The PDK used here is IHP SG13G2 with a modified .lib file: the timing, capacitance and power values were changed, while the .lef, .gds and wire RC files are unchanged. All results below are for the modified .lib, and differ from what the original PDK gives.

$ cat src/rtl/apb_req_arbiter.sv
// rtl/apb_req_arbiter.sv - round-robin arbiter sharing one APB master transfer port
// Issues trnsfr pulses, routes done/rdata back to the owner, and flags stalled transfers.
module apb_req_arbiter #(
  parameter int NREQ       = 4,
  parameter int ADDR_WIDTH = 32,
  parameter int DATA_WIDTH = 32,
  parameter int TIMEOUT    = 256
) (
  input  logic                       clk,
  input  logic                       rst_n,
  input  logic [NREQ-1:0]            req,
  input  logic [NREQ-1:0]            req_wr,
  input  logic [NREQ*ADDR_WIDTH-1:0] req_addr,
  input  logic [NREQ*DATA_WIDTH-1:0] req_wdata,
  input  logic [NREQ*2-1:0]          req_dsel,
  output logic [NREQ-1:0]            gnt,
  output logic [NREQ-1:0]            done,
  output logic [DATA_WIDTH-1:0]      rdata,
  output logic                       m_trnsfr,
  output logic                       m_wr,
  output logic [ADDR_WIDTH-1:0]      m_address,
  output logic [DATA_WIDTH-1:0]      m_data_in,
  output logic [1:0]                 m_dsel,
  input  logic                       psel,
  input  logic                       penable,
  input  logic                       pready,
  input  logic [DATA_WIDTH-1:0]      m_data_out,
  output logic                       timeout,
  output logic                       busy
);

  localparam int OW  = (NREQ > 1) ? $clog2(NREQ) : 1;
  localparam int WDW = (TIMEOUT > 0) ? $clog2(TIMEOUT + 1) : 1;
  localparam logic [WDW-1:0] WD_LAST = WDW'((TIMEOUT > 0) ? TIMEOUT - 1 : 0);
  localparam logic [WDW-1:0] WD_SAT  = WDW'(TIMEOUT);

  typedef enum logic {ARB_IDLE, ARB_BUSY} arb_state_t;

  arb_state_t      r_state;
  logic [OW-1:0]   r_owner;
  logic [OW-1:0]   r_rr_ptr;
  logic [WDW-1:0]  r_wd;

  logic            w_completion;
  logic            w_busy;
  logic [NREQ-1:0] w_owner_oh;
  logic [NREQ-1:0] w_eligible;
  logic            w_win_valid;
  logic [OW-1:0]   w_win_idx;
  logic            w_issue;
  logic            w_done_now;
  logic            w_sel_valid;
  logic [OW-1:0]   w_sel_idx;

  function automatic logic [OW-1:0] wrap_idx(input logic [OW-1:0] base, input int k);
    int s;
    s = int'(base) + k;
    if (s >= NREQ) s = s - NREQ;
    return OW'(s);
  endfunction

  assign w_completion = psel & penable & pready;
  assign w_busy       = (r_state == ARB_BUSY);
  assign w_owner_oh   = {{(NREQ-1){1'b0}}, 1'b1} << r_owner;

  // While busy, a new winner may only be chosen in the completion cycle (back-to-back issue).
  always_comb begin
    w_eligible = '0;
    if (r_state == ARB_IDLE)
      w_eligible = req;
    else if (w_completion)
      w_eligible = req & ~w_owner_oh;
  end

  always_comb begin
    w_win_valid = 1'b0;
    w_win_idx   = '0;
    for (int k = 1; k <= NREQ; k++) begin
      if (!w_win_valid && w_eligible[wrap_idx(r_rr_ptr, k)]) begin
        w_win_valid = 1'b1;
        w_win_idx   = wrap_idx(r_rr_ptr, k);
      end
    end
  end

  assign w_issue     = rst_n & w_win_valid;
  assign w_done_now  = rst_n & w_busy & w_completion;
  assign w_sel_valid = rst_n & (w_issue | w_busy);
  assign w_sel_idx   = w_issue ? w_win_idx : r_owner;

  assign m_trnsfr  = w_issue;
  assign gnt       = w_issue ? ({{(NREQ-1){1'b0}}, 1'b1} << w_win_idx) : '0;
  assign m_wr      = w_sel_valid & req_wr[w_sel_idx];
  assign m_address = w_sel_valid ? req_addr[w_sel_idx*ADDR_WIDTH +: ADDR_WIDTH] : '0;
  assign m_data_in = w_sel_valid ? req_wdata[w_sel_idx*DATA_WIDTH +: DATA_WIDTH] : '0;
  assign m_dsel    = w_sel_valid ? req_dsel[w_sel_idx*2 +: 2] : 2'b00;

  assign done    = w_done_now ? w_owner_oh : '0;
  assign rdata   = (w_done_now && !req_wr[r_owner]) ? m_data_out : '0;
  assign busy    = rst_n & w_busy;
  assign timeout = (TIMEOUT > 0) & rst_n & w_busy & ~w_completion & (r_wd == WD_LAST);

  // The watchdog saturates one past its trigger value so the pulse fires only once.
  always_ff @(posedge clk or negedge rst_n) begin
    if (!rst_n) begin
      r_state  <= ARB_IDLE;
      r_owner  <= '0;
      r_rr_ptr <= OW'(NREQ - 1);
      r_wd     <= '0;
    end else if (w_issue) begin
      r_state  <= ARB_BUSY;
      r_owner  <= w_win_idx;
      r_rr_ptr <= w_win_idx;
      r_wd     <= '0;
    end else if (r_state == ARB_BUSY) begin
      if (w_completion) begin
        r_state <= ARB_IDLE;
        r_wd    <= '0;
      end else if (TIMEOUT > 0 && r_wd != WD_SAT) begin
        r_wd <= r_wd + 1'b1;
      end
    end
  end

endmodule

$ cat config.mk
export PLATFORM = ihp-sg13g2
export DESIGN_NAME = apb_req_arbiter
export DESIGN_NICKNAME = d
export VERILOG_FILES = /design/src/rtl/apb_req_arbiter.sv
export SDC_FILE = /design/constraint.sdc
export NUM_CORES = 1
export LEC_CHECK = 0
export ABC_AREA = 1
export BUFFER_PORTS_ARGS = -buffer_cell sg13g2_buf_2
export CORE_MARGIN = 25
export CORE_UTILIZATION = 46
export CTS_CLUSTER_DIAMETER = 80
export CTS_CLUSTER_SIZE = 5
export DETAILED_ROUTE_END_ITERATION = 8
export LIB_FILES = /design/modified/sg13g2_stdcell_typ_1p20V_25C.lib
export PLACE_DENSITY = 0.89
export SLEW_MARGIN = 10
export SYNTH_ARGS = -nofsm -noshare
export SYNTH_HDL_FRONTEND = slang
export SYNTH_SLANG_ARGS = --single-unit
$ cat constraint.sdc
create_clock -name clk -period 4.46 [get_ports clk]
set_input_delay 1.115 -clock clk [delete_from_list [all_inputs] [get_ports clk]]
set_output_delay 1.115 -clock clk [all_outputs]
set_load 0.01 [all_outputs]
$ cat ihp-sg13g2_excerpts/config.mk
# From ihp-sg13g2/config.mk (excerpt)
# A value set with ?= is a default, which the design's own settings replace.
export DONT_USE_CELLS += \
sg13g2_lgcp_1 \
sg13g2_sighold \
sg13g2_slgcp_1 \
sg13g2_dfrbp_2
export IO_PLACER_V ?= Metal2
export IO_PLACER_H ?= Metal3
export CORE_MARGIN ?= 17.5
export PLACE_DENSITY ?= 0.65
export MIN_ROUTING_LAYER    ?= Metal2
export MAX_ROUTING_LAYER    ?= Metal5
$ cat ihp-sg13g2_excerpts/tech.lef
# From ihp-sg13g2/lef/sg13g2_tech.lef (excerpt)
LAYER Metal1
  TYPE ROUTING ;
  DIRECTION HORIZONTAL ;
  PITCH 0.42 ;
  WIDTH 0.16 ;
END Metal1
LAYER Metal2
  TYPE ROUTING ;
  DIRECTION VERTICAL ;
  PITCH 0.48 ;
  WIDTH 0.20 ;
END Metal2
LAYER Metal3
  TYPE ROUTING ;
  DIRECTION HORIZONTAL ;
  PITCH 0.42 ;
  WIDTH 0.20 ;
END Metal3
LAYER Metal4
  TYPE ROUTING ;
  DIRECTION VERTICAL ;
  PITCH 0.48 ;
  WIDTH 0.20 ;
END Metal4
LAYER Metal5
  TYPE ROUTING ;
  DIRECTION HORIZONTAL ;
  PITCH 0.42 ;
  WIDTH 0.20 ;
END Metal5
# From ihp-sg13g2/lef/sg13g2_stdcell.lef (excerpt)
SITE CoreSite
  CLASS CORE ;
  SIZE 0.48 BY 3.78 ;
END CoreSite
$ cat ihp-sg13g2_excerpts/setRC.tcl
# From ihp-sg13g2/setRC.tcl (excerpt)
# kohm/um and pF/um, for estimates until the routed wires are extracted.
set_layer_rc -layer Metal2 -resistance 2.53519E-03 -capacitance 1.69121E-04
set_layer_rc -layer Metal3 -resistance 1.54329E-03 -capacitance 1.82832E-04
set_layer_rc -layer Metal4 -resistance 6.31424E-04 -capacitance 1.66454E-04
set_layer_rc -layer Metal5 -resistance 6.84051E-04 -capacitance 8.57431E-05
set_wire_rc -signal -resistance 2.07259E-03 -capacitance 1.73072E-04
set_wire_rc -clock -resistance 2.48603E-03 -capacitance 1.44812E-04
$ cat ihp-sg13g2_excerpts/modified/cells.lib
/* modified .lib (not the original values) */
/* Excerpt of the modified library that the flow read. It holds, for a selection of cell families,
   the type with the most total area after synthesis of the first run. It also covers part of the
   worst setup path after synthesis of the first run. Delay tables are given for some arcs of that
   path, cut to the rows and columns near its slews and loads. Further tables are examples, with
   their first few index points only. Other cells, attributes and tables are omitted. */
/* /design/modified/sg13g2_stdcell_typ_1p20V_25C.lib (modified) */
library (sg13g2_stdcell_typ_1p20V_25C) {
  delay_model : table_lookup;
  capacitive_load_unit (1,pf);
  leakage_power_unit : "1pW";
  time_unit : "1ns";
  voltage_unit : "1V";
  nom_voltage : 1.2;
  power_lut_template (POWER_7x7ds1) {
    variable_1 : input_transition_time;
    variable_2 : total_output_net_capacitance;
  }
  lu_table_template (TIMING_DELAY_7x7ds1) {
    variable_1 : input_net_transition;
    variable_2 : total_output_net_capacitance;
  }
  power_lut_template (passive_POWER_7x1ds1) {
    variable_1 : input_transition_time;
  }
  cell (sg13g2_a21oi_1) {
    area : 9.072;
    cell_leakage_power : 61.8176;
    pin (Y) {
      direction : "output";
      function : "!((A1*A2)+B1)";
      internal_power () {
        related_pin : "B1";
        rise_power (POWER_7x7ds1) {
          index_1 ("0.0186, 0.0966");
          index_2 ("0.001, 0.0234");
          values ( \
            "0.00275597, 0.00330585", \
            "0.00268293, 0.00300001" \
          );
        }
      }
    }
    pin (A1) {
      direction : "input";
      capacitance : 0.0037674;
      rise_capacitance : 0.0037324;
      fall_capacitance : 0.0038024;
    }
    pin (A2) {
      direction : "input";
      capacitance : 0.00381186;
      rise_capacitance : 0.00386977;
      fall_capacitance : 0.00375395;
    }
    pin (B1) {
      direction : "input";
      capacitance : 0.00359786;
      rise_capacitance : 0.003686;
      fall_capacitance : 0.00350974;
    }
  }
  cell (sg13g2_a21oi_2) {
    area : 14.5152;
    pin (Y) {
      direction : "output";
      function : "!((A1*A2)+B1)";
      timing () {
        related_pin : "A1";
        timing_sense : negative_unate;
        timing_type : combinational;
        cell_rise (TIMING_DELAY_7x7ds1) {
          index_1 ("0.0186, 0.0966");
          index_2 ("0.001, 0.0468, 0.078, 0.1296");
          values ( \
            "0.023906, 0.0999712, 0.150641, 0.234386", \
            "0.0376868, 0.1181, 0.169028, 0.252969" \
          );
        }
      }
    }
    pin (A1) {
      direction : "input";
      capacitance : 0.0072663;
      rise_capacitance : 0.00719764;
      fall_capacitance : 0.00733495;
    }
    pin (A2) {
      direction : "input";
      capacitance : 0.00760035;
      rise_capacitance : 0.0077142;
      fall_capacitance : 0.0074865;
    }
    pin (B1) {
      direction : "input";
      capacitance : 0.00705014;
      rise_capacitance : 0.00722706;
      fall_capacitance : 0.0068732;
    }
  }
  cell (sg13g2_and2_1) {
    area : 9.072;
    cell_leakage_power : 64.6767;
    pin (X) {
      direction : "output";
      function : "(A*B)";
      timing () {
        related_pin : "A";
        timing_sense : positive_unate;
        timing_type : combinational;
        cell_rise (TIMING_DELAY_7x7ds1) {
          index_1 ("0.0186, 0.0966, 0.174");
          index_2 ("0.001, 0.0234, 0.039");
          values ( \
            "0.0338117, 0.0688918, 0.0911804", \
            "0.0502285, 0.085805, 0.108055", \
            "0.0610016, 0.0969995, 0.119364" \
          );
        }
      }
    }
    pin (A) {
      direction : "input";
      capacitance : 0.00277139;
      rise_capacitance : 0.00277336;
      fall_capacitance : 0.00276941;
    }
    pin (B) {
      direction : "input";
      capacitance : 0.00276437;
      rise_capacitance : 0.00282256;
      fall_capacitance : 0.00270619;
    }
  }
  cell (sg13g2_buf_8) {
    area : 23.5872;
    cell_leakage_power : 477.956;
    pin (X) {
      direction : "output";
      function : "A";
      timing () {
        related_pin : "A";
        timing_sense : positive_unate;
        timing_type : combinational;
        cell_rise (TIMING_DELAY_7x7ds1) {
          index_1 ("0.0186, 0.0966, 0.174");
          index_2 ("0.001, 0.1872, 0.312");
          values ( \
            "0.0435789, 0.100395, 0.134611", \
            "0.0730692, 0.130802, 0.164902", \
            "0.0922553, 0.15152, 0.185546" \
          );
        }
      }
    }
    pin (A) {
      direction : "input";
      capacitance : 0.0131056;
      rise_capacitance : 0.0133245;
      fall_capacitance : 0.0128868;
    }
  }
  cell (sg13g2_dfrbpq_1) {
    area : 48.9888;
    cell_leakage_power : 454.359;
    pin (Q) {
      direction : "output";
      function : "IQ";
      timing () {
        related_pin : "CLK";
        timing_sense : non_unate;
        timing_type : rising_edge;
        cell_rise (TIMING_DELAY_7x7ds1) {
          index_1 ("0.0186, 0.0966, 0.174");
          index_2 ("0.001, 0.0234, 0.039");
          values ( \
            "0.132865, 0.188323, 0.225141", \
            "0.164801, 0.220747, 0.257664", \
            "0.186619, 0.242462, 0.27937" \
          );
        }
      }
    }
    pin (CLK) {
      direction : "input";
      capacitance : 0.00293586;
      rise_capacitance : 0.00314751;
      fall_capacitance : 0.00268893;
      internal_power () {
        rise_power (passive_POWER_7x1ds1) {
          index_1 ("0.0186, 0.0966, 0.174");
          values ( \
            "0.0118201, 0.0114067, 0.011435" \
          );
        }
      }
    }
    pin (D) {
      direction : "input";
      capacitance : 0.0015048;
      rise_capacitance : 0.0014941;
      fall_capacitance : 0.0015155;
    }
    pin (RESET_B) {
      direction : "input";
      capacitance : 0.00539186;
      rise_capacitance : 0.00540239;
      fall_capacitance : 0.00538308;
    }
    ff (IQ,IQN) {
      clear : "RESET_B'";
      clocked_on : "CLK";
      next_state : "D";
    }
  }
  cell (sg13g2_inv_1) {
    area : 5.4432;
    cell_leakage_power : 26.4613;
    pin (Y) {
      direction : "output";
      function : "!(A)";
    }
    pin (A) {
      direction : "input";
      capacitance : 0.00432985;
      rise_capacitance : 0.00440799;
      fall_capacitance : 0.00425172;
    }
  }
  cell (sg13g2_inv_2) {
    area : 7.2576;
    pin (Y) {
      direction : "output";
      function : "!(A)";
      timing () {
        related_pin : "A";
        timing_sense : negative_unate;
        timing_type : combinational;
        cell_fall (TIMING_DELAY_7x7ds1) {
          index_1 ("0.0186, 0.0966, 0.174");
          index_2 ("0.001, 0.0468");
          values ( \
            "0.0133232, 0.0551835", \
            "0.0263479, 0.0902817", \
            "0.0330809, 0.116416" \
          );
        }
      }
    }
    pin (A) {
      direction : "input";
      capacitance : 0.00856907;
      rise_capacitance : 0.00872236;
      fall_capacitance : 0.00841576;
    }
  }
  cell (sg13g2_nand2_1) {
    area : 7.2576;
    cell_leakage_power : 52.8096;
    pin (Y) {
      direction : "output";
      function : "!(A*B)";
      internal_power () {
        related_pin : "B";
        rise_power (POWER_7x7ds1) {
          index_1 ("0.0186, 0.0966");
          index_2 ("0.001, 0.0234, 0.039");
          values ( \
            "0.00205242, 0.00220766, 0.00218169", \
            "0.00189191, 0.00206443, 0.00206989" \
          );
        }
      }
    }
    pin (A) {
      direction : "input";
      capacitance : 0.0031168;
      rise_capacitance : 0.00316185;
      fall_capacitance : 0.00307176;
    }
    pin (B) {
      direction : "input";
      capacitance : 0.00321637;
      rise_capacitance : 0.00334371;
      fall_capacitance : 0.00308902;
    }
  }
  cell (sg13g2_nand3_1) {
    area : 9.072;
    pin (Y) {
      direction : "output";
      function : "!(A*B*C)";
      timing () {
        related_pin : "C";
        timing_sense : negative_unate;
        timing_type : combinational;
        cell_fall (TIMING_DELAY_7x7ds1) {
          index_1 ("0.0186, 0.0966");
          index_2 ("0.001, 0.0234");
          values ( \
            "0.0354337, 0.119358", \
            "0.0513936, 0.138733" \
          );
        }
      }
    }
    pin (A) {
      direction : "input";
      capacitance : 0.00311015;
      rise_capacitance : 0.003149;
      fall_capacitance : 0.0030713;
    }
    pin (B) {
      direction : "input";
      capacitance : 0.00325025;
      rise_capacitance : 0.0033641;
      fall_capacitance : 0.0031364;
    }
    pin (C) {
      direction : "input";
      capacitance : 0.0032175;
      rise_capacitance : 0.00334827;
      fall_capacitance : 0.00308674;
    }
  }
  cell (sg13g2_nor2b_1) {
    area : 9.072;
    cell_leakage_power : 62.5238;
    pin (Y) {
      direction : "output";
      function : "!(A+!B_N)";
      timing () {
        related_pin : "A";
        timing_sense : negative_unate;
        timing_type : combinational;
        cell_rise (TIMING_DELAY_7x7ds1) {
          index_1 ("0.0186, 0.0966, 0.174");
          index_2 ("0.001, 0.0234, 0.039");
          values ( \
            "0.0314366, 0.149598, 0.229848", \
            "0.0518461, 0.18099, 0.261342", \
            "0.0628485, 0.210754, 0.292373" \
          );
        }
      }
    }
    pin (A) {
      direction : "input";
      capacitance : 0.00353741;
      rise_capacitance : 0.00362683;
      fall_capacitance : 0.00344799;
    }
    pin (B_N) {
      direction : "input";
      capacitance : 0.00274178;
      rise_capacitance : 0.00277832;
      fall_capacitance : 0.00270525;
    }
  }
  cell (sg13g2_o21ai_1) {
    area : 9.072;
    cell_leakage_power : 69.652;
    pin (Y) {
      direction : "output";
      function : "!((A1+A2)*B1)";
      timing () {
        related_pin : "A1";
        timing_sense : negative_unate;
        timing_type : combinational;
        cell_rise (TIMING_DELAY_7x7ds1) {
          index_1 ("0.0186, 0.0966, 0.174");
          index_2 ("0.001, 0.0234, 0.039");
          values ( \
            "0.0374312, 0.125231, 0.185351", \
            "0.053395, 0.143378, 0.203656", \
            "0.063775, 0.158908, 0.219407" \
          );
        }
      }
    }
    pin (A1) {
      direction : "input";
      capacitance : 0.00357384;
      rise_capacitance : 0.00367203;
      fall_capacitance : 0.00347566;
    }
    pin (A2) {
      direction : "input";
      capacitance : 0.00354104;
      rise_capacitance : 0.00373919;
      fall_capacitance : 0.00334288;
    }
    pin (B1) {
      direction : "input";
      capacitance : 0.00340221;
      rise_capacitance : 0.0034976;
      fall_capacitance : 0.00330682;
    }
  }
  cell (sg13g2_or2_2) {
    area : 10.8864;
    cell_leakage_power : 75.6535;
    pin (X) {
      direction : "output";
      function : "(A+B)";
      timing () {
        related_pin : "A";
        timing_sense : positive_unate;
        timing_type : combinational;
        cell_rise (TIMING_DELAY_7x7ds1) {
          index_1 ("0.0186, 0.0966");
          index_2 ("0.001, 0.0468, 0.078");
          values ( \
            "0.035286, 0.0732391, 0.0963757", \
            "0.0573047, 0.095665, 0.118793" \
          );
        }
      }
    }
    pin (A) {
      direction : "input";
      capacitance : 0.00353677;
      rise_capacitance : 0.00351989;
      fall_capacitance : 0.00355366;
    }
    pin (B) {
      direction : "input";
      capacitance : 0.00328843;
      rise_capacitance : 0.00336388;
      fall_capacitance : 0.00321296;
    }
  }
  cell (sg13g2_xnor2_1) {
    area : 14.5152;
    cell_leakage_power : 144.128;
    pin (Y) {
      direction : "output";
      function : "!(A^B)";
      timing () {
        related_pin : "A";
        timing_sense : non_unate;
        timing_type : combinational;
        cell_rise (TIMING_DELAY_7x7ds1) {
          index_1 ("0.0186, 0.0966, 0.174");
          index_2 ("0.001, 0.0234, 0.039");
          values ( \
            "0.0522203, 0.178958, 0.265293", \
            "0.0786603, 0.20984, 0.296524", \
            "0.0950853, 0.236512, 0.323945" \
          );
        }
      }
    }
    pin (A) {
      direction : "input";
      capacitance : 0.00843268;
      rise_capacitance : 0.00848247;
      fall_capacitance : 0.0083829;
    }
    pin (B) {
      direction : "input";
      capacitance : 0.00763247;
      rise_capacitance : 0.00766441;
      fall_capacitance : 0.00760052;
    }
  }
}
# results with the modified .lib
# Use of the excerpt's cells after synthesis of the first run
# synth_cell_usage
cell_type	count	area_um2
nand2_1	429	3113.5
nand3_1	154	1397.1
dfrbpq_1	14	685.8
a21oi_1	75	680.4
buf_8	16	377.4
nor2b_1	35	317.5
inv_1	25	136.1
o21ai_1	9	81.6
and2_1	6	54.4
a21oi_2	2	29.0
xnor2_1	1	14.5
or2_2	1	10.9
inv_2	1	7.3
other types (12)	96	874.4
total	864	7780.0

# Cell delays on the worst setup path before layout of the first run
# Ideal clock, no wire load.
# synth_launch
path_kind	input to output
input_arrival_ns	1.1150
# synth_arcs
cell_type	arc	edge_in_out	in_slew_ns	load_pF	arc_delay_ns	out_arrival_ns
nand3_1	C to Y	rise to fall	0.0000	0.0133	0.0771	1.1921
nand2_2	A to Y	fall to rise	0.0806	0.0167	0.0399	1.2320
buf_8	A to X	rise to rise	0.0352	0.0335	0.0598	1.2918
nand3_1	C to Y	rise to fall	0.0240	0.0061	0.0559	1.3477
nand2_1	A to Y	fall to rise	0.0519	0.0067	0.0312	1.3788
or2_2	A to X	rise to rise	0.0287	0.0112	0.0466	1.4254
inv_1	A to Y	rise to fall	0.0196	0.0073	0.0270	1.4524
a21oi_2	A1 to Y	fall to rise	0.0222	0.0476	0.1022	1.5545
inv_2	A to Y	rise to fall	0.1233	0.0153	0.0507	1.6052
nand2_2	A to Y	fall to rise	0.0361	0.0133	0.0272	1.6324
buf_8	A to X	rise to rise	0.0291	0.0443	0.0608	1.6932
nand2_2	B to Y	rise to fall	0.0279	0.0129	0.0388	1.7321
buf_8	A to X	fall to fall	0.0331	0.0572	0.0700	1.8021
buf_16	A to X	fall to fall	0.0289	0.0798	0.0640	1.8662
buf_8	A to X	fall to fall	0.0242	0.0307	0.0594	1.9256
nand2_1	A to Y	fall to rise	0.0212	0.0032	0.0184	1.9440
nand2_1	A to Y	rise to fall	0.0145	0.0031	0.0233	1.9673
nand2_1	A to Y	fall to rise	0.0188	0.0037	0.0190	1.9862
a21oi_1	A1 to Y	rise to fall	0.0211	0.0100	0.0441	2.0303
# synth_capture
arrival_time_ns	2.0303
required_time_ns	3.3450
slack_ns	1.3147

# results with the modified .lib
==> impl_metrics.toml, run 1 <==
[worst_hold_path]
holdCritStartpoint = "r_wd[7]"
hp-class = "register to register"
holdPathStages = 2
whs_endpoint = "r_wd[7]"

[route]
first_iter_violations = 510
vias_per_cell = 5.51
routed_wl_mm = 35.1
drc = 0
wire_per_inst_um = 26.7
route.metal4.wl_mm = 1.93
ant_nets = 0
num_vias = 7242
wl_metal3_mm = 16.6
drtPass1Iterations = 5
wl_metal2_mm = 16.6

[die]
fp.dieH_um = 180
start_util = 0.467
chipWidth_um = 180
rows = 34
ios = 419
core_area_um2 = 16700
taps = 0
die-area_um2 = 32400

[placed_design]
io_buffers = 418
place_area_um2 = 11400
place_hpwl_mm = 31.6
gp_congestion = 0.627
pre_cts_slack_ps = 595

[sta]
hold_viol = 0
period_minus_slack_ps = 3890
fin_crit_sh = 0.872
skew_ps = 4.57
rsz0062_at_grt = "false"
worst_slew_pin_slew_ps = 302
drv_slew = 0
relSlewSlack = 0.880
finalWorstSetupSlack_ps = 573
clock.fmax_mhz = 257
setup_viol = 0
drv_fanout = 0
tns_ps = 0

[worst_setup_path]
crit_chain = "buf_2, nand3_1, nand2_2, buf_1, nand3_1, nand2_1, or2_2, inv_1, a21oi_2, buf_1, nand3_1, buf_1, buf_1, buf_1, buf_1, buf_1, nand3_1, nand2_1, nand2_1, a21oi_1, buf_2"
path_class = "primary input to primary output"
startpoint_type = "primary input"
cp_num_buf_inv = 10
worstSetupEndpointType = "primary output"
worstPathArrival_ps = 2770
crit_required_ps = 3350
regToRegSetupSlack_ps = 3080
r2r-start = "r_state"
ff2ff_path_depth = 12
path_common_cell = "buf_1"
regToRegEndpoint = "r_owner[0]"
cp_max_fo = 8
worst_path_max_delay_cell = "nand3_1"
crit_family = "buffers and inverters"
max_stage_delay_ps = 170

[cells_and_area]
drive_gt1_frac = 0.327
final_cell_area_um2 = 11500
final_nets = 1625
antennaDiodeCount = 0
area_growth_syn_to_layout_pct = 47.3

[yosys]
synth_area_leaders = "nand2_1, nand3_1, dfrbpq_1, a21oi_1, buf_8"
ys_ff_latch = 14
ys.flop_type = "dfrbpq_1"
avgSynthCellArea_um2 = 9.00
synthesis.instances = 864
yosys-top-cells-count = "nand2_1, nand3_1, a21oi_1"
ys_warn_count = 1
netlist.area_leader.share = 0.400
yosysMostFrequentCell = "nand2_1"
syn-cell-area_um2 = 7780
synth_top_cell_by_area = "nand2_1"
yosysSeqAreaShare = 0.0882
syn_nets = 1173
synth_cell_types = 25

[run_status]
status = "completed"

[clocking]
clockBufferDepth = 2
insertion_delay_ps = 140
path_clk_slew_ps = 40
root_buffer = "buf_4"
clock_sinks = 14
cts_made_buffers = 3
hold_buffers = 0
h-tree-depth = 1
post_cts_resized = 0
post-cts-setup-buffer-count = 0
cts_tree = "built"

[grt]
grt_max_degree = 9
grt_antenna_before_repair = 0
track_usage = 0.136
grt_pass1_vias = 6710
overflow = 0
grt_pass1_wl_mm = 50.2

[job]
drv_cap = 0
==> registers in the layout, summed over array words and instances, names as in the netlist <==
| register | count |
|---|---|
| r_wd | 9 |
| r_owner | 2 |
| r_state | 1 |
| r_rr_ptr | 2 |
==> stage by stage <==
step / hold WS, ps / utilization / instances
3_3_place_gp: 233 / 0.686 / 1311
6_report: 250 / 0.688 / 1314
5_1_grt: 265 / 0.688 / 1314
4_1_cts: 251 / 0.688 / 1314
3_5_place_dp: 241 / 0.686 / 1311
2_1_floorplan: 221 / - / 864
==> worst max path at each step <==
stage | from | endpoint | slack (ps) | cells after the start
2_1_floorplan | pready | m_address[10] | 1310 | 19
3_3_place_gp | pready | m_address[31] | 690 | 21
3_5_place_dp | pready | m_data_in[4] | 600 | 21
4_1_cts | pready | m_data_in[4] | 590 | 21
5_1_grt | pready | m_data_in[4] | 410 | 21
6_report | pready | m_data_in[4] | 570 | 21
==> final cells by class <==
type | instances | area [um^2]
multi-input combinational | 750 | 6050
fill | 995 | 5190
timing repair buffer | 521 | 4540
sequential | 14 | 686
inverter | 26 | 143
clock buffer | 3 | 43.5
==> metal layers <==
metal   GRT usage  vias up  share of wire
Metal1          -     3683              -
Metal2      0.322     3210           0.47
Metal3      0.226      347           0.47
Metal4    0.00488        2          0.055
Metal5          0        -        0.00011
==> cells by family after synthesis <==
logic type,after synthesis,share of synthesized area
compound gates,91,0.109
xor+xnor,1,0.00187
buf+inv,100,0.135
flops,14,0.0882
simple gates,658,0.667
==> cells in the final DEF, fill, tap and decap left out, drive strengths merged <==
| cell type | count |
|---|---|
| buf | 524 |
| nand2 | 432 |
| nand3 | 154 |
| a21oi | 77 |
| nor2b | 35 |
| inv | 26 |
| nor2 | 18 |
| dfrbpq | 14 |
| o21ai | 9 |
| and2 | 6 |
| a22oi | 4 |
| nand4 | 4 |
| nand2b | 4 |
| nand3b | 3 |
| or2 | 1 |
| xnor2 | 1 |
| a21o | 1 |
| nor4 | 1 |
==> tightest hold or removal path: cells and delay by family, from the launching register on <==
kind	cells	cell delay (ps)
AOI/OAI and AO/OA	1	30
buffers and inverters	1	50
DFF	1	150
Power of run 1 is left out: the tool's default activity adds up to more than one toggle a clock period on the data nets, which glitch-free logic cannot reach.
==> run 2: changes to the inputs <==
--- a/config.mk
+++ b/config.mk
@@ -13,7 +13,7 @@
 export CTS_CLUSTER_SIZE = 5
 export DETAILED_ROUTE_END_ITERATION = 8
 export LIB_FILES = /design/modified/sg13g2_stdcell_typ_1p20V_25C.lib
-export PLACE_DENSITY = 0.89
+export PLACE_DENSITY = 0.93
 export SLEW_MARGIN = 10
 export SYNTH_ARGS = -nofsm -noshare
 export SYNTH_HDL_FRONTEND = slang
# results with the modified .lib
==> run 2 against run 1 <==
  * Setup slack better by 35 ps
  * Hold slack worse by 3.4 ps
  * Die area is the same
  * Fmax grew 0.90%
  * Utilization about the same
  * Sequential cell count stayed put
  * Register-to-register slack got worse by 160 ps
  * Wire length up 0.63%
  * Global-route usage grew 0.20 points
  * Clock skew is 1.8 ps lower
  * Final area about the same
  * Critical endpoint is now m_address[4]
==> impl_metrics.toml, run 2 (same netlist as run 1, synthesis figures left out) <==
[route]
drtPass1Iterations = 4
wire_per_inst_um = 26.9
route.metal4.wl_mm = 2.33
first_iter_violations = 518
ant_nets = 0
num_vias = 7227
routed_wl_mm = 35.3
drc = 0
top_layer_used = "Metal5"
wl_metal3_mm = 17.1
wl_metal2_mm = 15.8
vias_per_cell = 5.50

[clocking]
root_buffer = "buf_4"
clock_sinks = 14
post-cts-setup-buffer-count = 0
cts_tree = "built"
hold_buffers = 0
path_clk_slew_ps = 40
h-tree-depth = 1
post_cts_resized = 0
cts_made_buffers = 3
clockBufferDepth = 2
insertion_delay_ps = 140

[cells_and_area]
final_common_cell = "nand2_1"
final_nets = 1625
largest_reg_flops = 9
antennaDiodeCount = 0
top_register = "r_wd"
layout.cells.most_common_list = "nand2_1, buf_2, nand3_1"
drive_gt1_frac = 0.326
top_regs = "r_wd (9), r_owner (2), r_rr_ptr (2)"
area_growth_syn_to_layout_pct = 47.3

[sta]
drv_fanout = 0
hold_viol = 0
fin_crit_sh = 0.864
relSlewSlack = 0.905
period_minus_slack_ps = 3850
clock.fmax_mhz = 260
setup_viol = 0
skew_ps = 2.81
tns_ps = 0
rsz0062_at_grt = "false"
worst_slew_pin_slew_ps = 239
drv_slew = 0

[worst_setup_path]
regToRegSetupSlack_ps = 2920
crit_required_ps = 3350
ff2ff_path_depth = 12
path_class = "primary input to primary output"
worst_path_max_delay_cell = "buf_1"
startpoint_type = "primary input"
regToRegEndpoint = "r_owner[1]"
r2r-start = "r_state"
crit_path_start = "pready"
max_stage_delay_ps = 150
cp_max_fo = 8
crit_chain = "buf_2, nand3_1, nand2_2, buf_1, nand3_1, nand3_1, nand2_1, nand2_1, nand3_1, nand3_1, buf_1, buf_1, buf_1, buf_1, buf_1, nand3_1, nand2_1, nand2_1, a21oi_1, buf_2"
worstPathArrival_ps = 2740
worstSetupEndpointType = "primary output"

[job]
drv_cap = 0

[placed_design]
gp_congestion = 0.663
place_hpwl_mm = 31.7
io_buffers = 418

[die]
rows = 34
taps = 0
core_area_um2 = 16700
ios = 419
start_util = 0.467
fp.dieH_um = 180
chipWidth_um = 180
die-area_um2 = 32400

[grt]
track_usage = 0.138
grt_pass1_wl_mm = 50.8
overflow = 0
grt_antenna_before_repair = 0
grt_pass1_vias = 6771
grt_max_degree = 9

[worst_hold_path]
hp-class = "register to register"
holdPathStages = 1
whs_endpoint = "r_wd[0]"
holdCritStartpoint = "r_wd[0]"

[run_status]
status = "completed"
-- run 2: changes by cell type in the layout (fill, tap and decap cells not counted) --
cell	before	now
buf_1	101	102
buf_2	420	419
-- run 2: worst max path at each step --
| stage | endpoint | cells after the start |
|---|---|---|
| 5_1_grt | m_address[4] | 20 |
| 3_5_place_dp | m_address[18] | 20 |
| 3_3_place_gp | m_address[7] | 20 |
| 4_1_cts | m_address[18] | 20 |
| 2_1_floorplan | m_address[10] | 19 |
| 6_report | m_address[4] | 20 |
-- run 2: area by class of cell --
class | count | area [um^2]
clock buffers | 3 | 43.5
inverters | 26 | 143
multi-input cells | 750 | 6050
fillers | 970 | 5190
flip-flops and latches | 14 | 686
repair buffers | 521 | 4540
-- run 2: metal layers --
metal / track usage / up-vias
Metal4: 0.00759 / 4
Metal5: 0 / -
Metal3: 0.235 / 356
Metal1: - / 3676
Metal2: 0.318 / 3191
-- run 2: worst max-delay path, delay by kind of cell --
kind | cells | cell delay (ps)
AND/OR/NAND/NOR | 11 | 640
AO/OA/AOI/OAI | 1 | 50
buffers and inverters | 8 | 930
-- run 2: per-stage QoR --
| stage | area, um^2 | hold WS [ps] | instances | utilization | setup WS, ps |
|---|---|---|---|---|---|
| 6_report | 11500 | 246 | 1314 | 0.688 | 608 |
| 5_1_grt | 11500 | 258 | 1314 | 0.688 | 458 |
| 4_1_cts | 11500 | 246 | 1314 | 0.688 | 638 |
| 3_5_place_dp | 11400 | 236 | 1311 | 0.686 | 640 |
| 3_3_place_gp | 11400 | 234 | 1311 | 0.686 | 746 |
| 2_1_floorplan | 7780 | 221 | 864 | - | 1310 |
Power of run 2 is left out for the same reason.
